**config.mk**
```make
export PLATFORM = ihp-sg13g2
export DESIGN_NAME = alu
export DESIGN_NICKNAME = d
export VERILOG_FILES = /design/src/rtl/alu_pkg.sv /design/src/rtl/alu_addsub.sv /design/src/rtl/alu.sv
export SDC_FILE = /design/constraint.sdc
export NUM_CORES = 1
export LEC_CHECK = 0
export BUFFER_PORTS_ARGS = -buffer_cell sg13g2_buf_2
export CAP_MARGIN = 20
export CORE_MARGIN = 22
export CORE_UTILIZATION = 50
export DETAILED_ROUTE_END_ITERATION = 10
export MAX_ROUTING_LAYER = Metal4
export PLACE_DENSITY = 0.7
export SLEW_MARGIN = 10
export SYNTH_ARGS = -nofsm -noshare
export SYNTH_HDL_FRONTEND = slang
export SYNTH_HIERARCHICAL = 1
export SYNTH_SLANG_ARGS = --single-unit
```
**constraint.sdc**
```tcl
create_clock -name clk -period 5.1 [get_ports clk]
set_clock_uncertainty 0.2 [all_clocks]
set_input_delay 0.255 -clock clk [delete_from_list [all_inputs] [get_ports clk]]
set_output_delay 0.255 -clock clk [all_outputs]
set_load 0.05 [all_outputs]
```
**src/rtl/alu_pkg.sv**
```systemverilog
// Shared types and constants for the MIPS32 execute-stage ALU.
// The operation codes map one-to-one onto aluControl.
package alu_pkg;

  localparam int ALU_WIDTH = 32;

  typedef enum logic [2:0] {
    ALU_AND  = 3'b000,
    ALU_OR   = 3'b001,
    ALU_ADD  = 3'b010,
    ALU_RSVD = 3'b011,
    ALU_ANDN = 3'b100,
    ALU_ORN  = 3'b101,
    ALU_SUB  = 3'b110,
    ALU_SLT  = 3'b111
  } alu_op_e;

endpackage

```
**src/rtl/alu_addsub.sv**
```systemverilog
// Shared adder for ADD, SUB and SLT: computes a + (b ^ {sub}) + sub.
// Overflow uses the post-inversion operand so one rule covers both directions.
module alu_addsub #(
  parameter int WIDTH = 32
) (
  input  logic [WIDTH-1:0] a_i,
  input  logic [WIDTH-1:0] b_i,
  input  logic             sub_i,
  output logic [WIDTH-1:0] sum_o,
  output logic             carry_o,
  output logic             overflow_o
);

  logic [WIDTH-1:0] b_eff;

  assign b_eff = b_i ^ {WIDTH{sub_i}};
  assign {carry_o, sum_o} = {1'b0, a_i} + {1'b0, b_eff} + (WIDTH+1)'(sub_i);
  assign overflow_o = (a_i[WIDTH-1] == b_eff[WIDTH-1]) &&
                      (sum_o[WIDTH-1] != a_i[WIDTH-1]);

endmodule

```
**src/rtl/alu.sv**
```systemverilog
// Combinational MIPS32 ALU with zero detect, plus a sticky signed-overflow
// status bit that is cleared only by the asynchronous reset.
module alu
  import alu_pkg::*;
#(
  parameter int WIDTH = ALU_WIDTH
) (
  input  logic             clk,
  input  logic             rst_n,
  input  logic [WIDTH-1:0] srcA,
  input  logic [WIDTH-1:0] srcB,
  input  logic [2:0]       aluControl,
  output logic [WIDTH-1:0] aluResult,
  output logic             zeroFlag,
  output logic             overflow,
  output logic             carryOut,
  output logic             ovfSticky
);

  alu_op_e          op;
  logic [WIDTH-1:0] sum;
  logic             add_carry;
  logic             add_ovf;
  logic [WIDTH-1:0] result_d;
  logic             ovf_d;
  logic             carry_d;
  logic             ovf_sticky_q;
  logic             ovf_sticky_d;

  assign op = alu_op_e'(aluControl);

  // aluControl[2] selects subtraction for SUB and SLT; other ops ignore the adder.
  alu_addsub #(.WIDTH(WIDTH)) u_addsub (
    .a_i        (srcA),
    .b_i        (srcB),
    .sub_i      (aluControl[2]),
    .sum_o      (sum),
    .carry_o    (add_carry),
    .overflow_o (add_ovf)
  );

  always_comb begin
    result_d = '0;
    ovf_d    = 1'b0;
    carry_d  = 1'b0;
    case (op)
      ALU_AND:  result_d = srcA & srcB;
      ALU_OR:   result_d = srcA | srcB;
      ALU_ANDN: result_d = srcA & ~srcB;
      ALU_ORN:  result_d = srcA | ~srcB;
      ALU_ADD, ALU_SUB: begin
        result_d = sum;
        ovf_d    = add_ovf;
        carry_d  = add_carry;
      end
      // Sign of the difference corrected by overflow gives a true signed compare.
      ALU_SLT:  result_d = {{(WIDTH-1){1'b0}}, sum[WIDTH-1] ^ add_ovf};
      default:  result_d = '0;
    endcase
  end

  assign aluResult = result_d;
  assign zeroFlag  = (result_d == '0);
  assign overflow  = ovf_d;
  assign carryOut  = carry_d;

  assign ovf_sticky_d = ovf_sticky_q | ovf_d;

  always_ff @(posedge clk or negedge rst_n) begin
    if (!rst_n) ovf_sticky_q <= 1'b0;
    else        ovf_sticky_q <= ovf_sticky_d;
  end

  assign ovfSticky = ovf_sticky_q;

endmodule

```
# After elaboration in Yosys (flattened, before gate mapping)
# Index checks and enable logic that the tools add are counted.
[word_totals]
wordCells = 26
in_bits = 69
out_inout_bits = 36
reg_bits = 1
[classes]
n_reduce_logical = 4
n_eq_ne = 8
addsub = 2
bitwise = 8
mux = 3
[op_table]
columns = ["op", "count"]
rows = [
  ["case mux 32 bit (6 select lines)", 1],
  ["bitwise AND 32 bit", 2],
  ["OR 32 bit", 2],
  ["adder 32 x 32 -> 33 bit", 1],
  ["adder 33 x 1 -> 33 bit", 1],
  ["zero test 32 bit", 1],
  ["NOT 32 bit", 1],
  ["XOR 32 bit", 1],
  ["== test 3 bit, second input constant", 4],
  ["== test 3 x 1 -> 1 bit, second input constant", 1],
  ["== test 3 x 2 -> 1 bit, second input constant", 1],
  ["zero test 3 bit", 1],
  ["2-to-1 mux 1 bit", 2],
  ["OR reduction 2 bit", 1],
  ["== test 1 bit", 1],
  ["logical AND 1 bit", 1],
  ["inequality test 1 bit", 1],
  ["OR 1 bit", 1],
  ["XOR 1 bit", 1],
]

# Depth between registers and ports, before layout
[depth]
word_depth = 8
depth_mapped = 20
depth_no_buf = 16

# Modules after synthesis
# Netlist, hierarchy kept.
[modules_own_cells]
columns = ["module", "instances", "cells_per_inst", "seq_area_each_um2", "area_per_inst_um2"]
rows = [
  ["alu_addsub", 1, 706, 0.0, 7042.4],
  ["alu", 1, 197, 49.0, 2221.7],
]

# Worst setup path after synthesis
# OpenSTA, ideal clock, no wires.
[synth_path]
kind = "input -> output"
from = "input srcA[0]"
to = "output zeroFlag"
arrival_time_ns = 2.834
path_buffers = 4
setup_slack_ns = 1.811
cell_stages = 19
t_required_ns = 4.645
path_cell_list = "buf_8 > a21o_1 > a221oi_1 > nor2_1 > a221oi_1 > buf_2 > a221oi_1 > buf_4 > o21ai_1 > buf_2 > nand3_1 > a221oi_1 > nand2_1 > xnor2_1 > a22oi_1 > nand2_1 > nor4_2 > nand4_1 > nor4_2"
[synth_via]
word_cells_on_any_way = 11
cone_classes = "add/sub (2); eq/ne (1); mux (1); bitwise (5); reduce/logical (2)"
[synth_rtl]
columns = ["item", "line", "text"]
rows = [
  ["start: declaration", "alu.sv:10", "input logic [WIDTH-1:0] srcA,"],
  ["adder 32 x 32 -> 33 bit", "alu_addsub.sv:17", "assign {carry_o, sum_o} = {1'b0, a_i} + {1'b0, b_eff} + (WIDTH+1)'(sub_i);"],
  ["adder 33 x 1 -> 33 bit", "alu_addsub.sv:17", ""],
  ["net sum[30]", "alu.sv:21", "logic [WIDTH-1:0] sum;"],
  ["case mux 32 bit (6 select lines)", "alu.sv:46", "case (op)"],
  ["net aluResult[30]", "alu.sv:13", "output logic [WIDTH-1:0] aluResult,"],
  ["zero test 32 bit", "alu.sv:63", "assign zeroFlag = (result_d == '0);"],
  ["end: declaration", "alu.sv:14", "output logic zeroFlag,"],
]
# The timed path passes the listed nets, and every way through them passes these cells.

# Worst setup path in the final report
[layout_path]
from = "input aluControl[2]"
to = "output zeroFlag"
[layout_via]
word_cells_on_any_way = 17
cone_classes = "add/sub (2); eq/ne (8); mux (1); bitwise (2); reduce/logical (4)"
[layout_rtl]
columns = ["item", "line", "text"]
rows = [
  ["start: declaration", "alu.sv:12", "input logic [2:0] aluControl,"],
  ["XOR 32 bit", "alu_addsub.sv:16", "assign b_eff = b_i ^ {WIDTH{sub_i}};"],
  ["adder 32 x 32 -> 33 bit", "alu_addsub.sv:17", ""],
  ["adder 33 x 1 -> 33 bit (*)", "alu_addsub.sv:17", ""],
  ["net sum[19]", "alu.sv:21", ""],
  ["case mux 32 bit (6 select lines) (*)", "alu.sv:46", ""],
  ["zero test 32 bit (*)", "alu.sv:63", ""],
]
# The timed path passes the listed nets; every way through them passes the cells marked *.

==> key figures <==
Floorplan
  – Chip height: about 180 um
  – # rows: 35
  – Die area: between 30,000 and 40,000 um2
  – Num ports: approximately 110
  – Core Area: around 18,000 um2
  – N_taps: 0
  – Die Wd: 180.1 um
  – Initial core utilization: between 50% and 60%

Routing
  – TritonRoute pass-1 iters: 4
  – Drt via density: 6.369
  – Drt drc: 0
  – Drt wl/cell: roughly 23 um
  – Drt initial violations: ~460
  – Final WL: around 23 mm
  – ANT nets after route: 0
  – DR vias: 6,312

Synth
  – Area contributors post-synth: xnor2_1 (10%), o21ai_1 (10%), xor2_1 (9.7%)
  – Synth Net Count: roughly 970
  – Most used DFF post-synth: dfrbpq_1
  – Post-synthesis cell type count: 33
  – Yosys warns: 4
  – Syn Inst Count: 903
  – Area share of the largest cell type after synthesis: 10.34%
  – Synthesized area: between 9000 and 10,000 um2
  – Post-synth top area cell: xnor2_1
  – Flop and latch count out of synthesis: 1
  – Seq/Total Area, Yosys: 0.5288%
  – Post-Syn Area per Cell: 10.26 um2

Power and ir drop
  – Total power: around 500 uW
  – PwrDens: 51.14 nW/um2
  – Switching share of total power: 61.71%
  – Sequential power: approximately 11 uW
  – Seq pwr share: about 2.2%
  – Pleak: roughly 540 nW
  – Combinational share of power: roughly 98%
  – Comb. pwr: a little under 500 uW
  – Max power group: combinational logic
  – Int Pwr: around 190 uW
  – Switch Pwr: 307.2 uW
  – Maximum vdd drop: about 1100 uV

Placed design
  – DP Worst Slack: approximately 1.2 ns
  – IO Port Bufs: around 100
  – Gp weighted congestion: roughly 0.72
  – DP HPWL: a little under 20 mm
  – Placed Instances: roughly 990
  – Area after DPL: around 10000 um2

Layout
  – Fin nets: 1,062
  – Share of cells above drive strength 1: around 11%
  – Finished Cell Area: slightly below 10,000 um2
  – # diodes: 0
  – Largest register FFs: 1
  – Commonest cells after routing, fill and taps aside: o21ai_1 (104), buf_2 (104), nand2_1 (97)
  – Fin cells: between 900 and 1,000
  – Utilization after layout: between 50% and 60%
  – Area grow syn2layout: 5.032%
  – Fillers: 1,182

Global routing
  – First-pass GRT wire length: around 37 mm
  – Overall Global Routing Usage: about an eighth
  – Number of global-route vias before repair: a little over 6,000
  – Antenna violations before repair: 0
  – Grt ovf: 0
  – Pin count of the biggest net entering global routing: 9

Flow run
  – Max-cap viol count: 0

Timing
  – Hold WS: 0.1039 ns
  – PnR worst setup slack: roughly 1.1 ns
  – RSZ-0062 raised after global routing: false
  – Fin crit share: between 70% and 80%
  – Max-fanout violation count: 0
  – Max frequency: approximately 250 MHz
  – Worst-Margin Slew: 0.5319 ns
  – Fin. max-slew vios: 0
  – Post-route minimum period: 4.018 ns
  – Hold Violations, Final: 0
  – Max-slew headroom: between 70% and 80%
  – Final setup vio count: 0
  – Setup TNS: 0 ns

CTS
  – CTS clk-pin slew, worst paths: 0 ns
  – Post_cts resized: 0
  – Worst-Skew Late Latency: 0 ns
  – CTS Hold Bufs: 0
  – Post-CTS Setup Bufs: 0

Setup path
  – CP required: 4.64 ns
  – Crit Path Max Fanout: 8
  – Critical path class: in2out
  – Worst path arrival time: around 3.6 ns
  – CP Capture Type: output port
  – Element type at the critical path start: primary input

Worst hold path
  – Min-delay worst type: reg2reg

Run status
  – Status: finished, final reports clean
==> logic make-up (layout without fill, tap and decap cells) <==
group,after synthesis,in the layout,share of synthesized area [%]
AND/OR/NAND/NOR,372,372,35.88
AO/OA/AOI/OAI,269,269,29.65
buffers and inverters,130,218,13.30
XOR/XNOR,128,128,20.06
multiplexers,3,3,0.5876
flip-flops,1,1,0.5288
==> critical path, cell delays in order <==
cell and delay, ns:
buf_2 0.11, buf_1 0.21, buf_1 0.19, buf_1 0.18, nor2b_1 0.08, o21ai_1 0.10
o21ai_1 0.09, a221oi_1 0.34, a22oi_1 0.17, nor4_2 0.29, nand3_1 0.13, a22oi_1 0.12
a22oi_1 0.10, xnor2_1 0.11, a22oi_1 0.09, nand2_1 0.11, nor4_1 0.30, nand4_1 0.23
nor4_2 0.16, buf_2 0.20
==> final cells by class <==
class	count	area, um2	area share (%)
Sequential cell	1	48.99	0.5034
Timing Repair Buffer	175	1459	14.99
Inverter	43	239.5	2.461
Multi-Input combinational cell	772	7985	82.05
==> worst paths after layout <==
path	from	endpoint	slack (ns)	cells after the start
setup / recovery	aluControl[2]	zeroFlag	1.08	20
hold / removal	ovfSticky	ovfSticky	0.10	1
setup reg to reg	ovfSticky	ovfSticky	4.51	1
hold reg to reg	ovfSticky	ovfSticky	0.10	1
max in group asynchronous	rst_n	ovfSticky	4.46	1
min in group asynchronous	rst_n	ovfSticky	0.22	1
==> synthesized netlist by cell type, types with 10 or more instances <==
| library cell | count |
|---|---|
| o21ai_1 | 104 |
| nand2_1 | 97 |
| xnor2_1 | 66 |
| a21oi_1 | 64 |
| xor2_1 | 62 |
| nor2b_1 | 57 |
| a22oi_1 | 54 |
| buf_1 | 42 |
| inv_1 | 42 |
| nor2_1 | 41 |
| nand3_1 | 33 |
| nor3_1 | 27 |
| a21o_1 | 25 |
| and2_1 | 23 |
| nand2b_1 | 23 |
| a221oi_1 | 21 |
| or2_1 | 19 |
| buf_4 | 18 |
| buf_2 | 16 |
| buf_8 | 10 |
==> power groups by stage <==
stage,Clock [mW],Sequential [mW],Combinational (mW)
floorplan,0,0.0121,0.371
global placement,0,0.0109,0.476
detailed placement,0,0.0109,0.480
CTS,0,0.0109,0.481
global route,0,0.0109,0.529
==> per-layer routing <==
metal | GRT usage, % | wire length, um | vias up
Metal2 | 21.35 | 11000 | 2884
Metal5 | - | 0 | -
Metal1 | - | - | 3279
Metal3 | 15.88 | 11160 | 149
Metal4 | 0.1096 | 753 | 0
No activity file was read; power rests on OpenSTA's default activity.
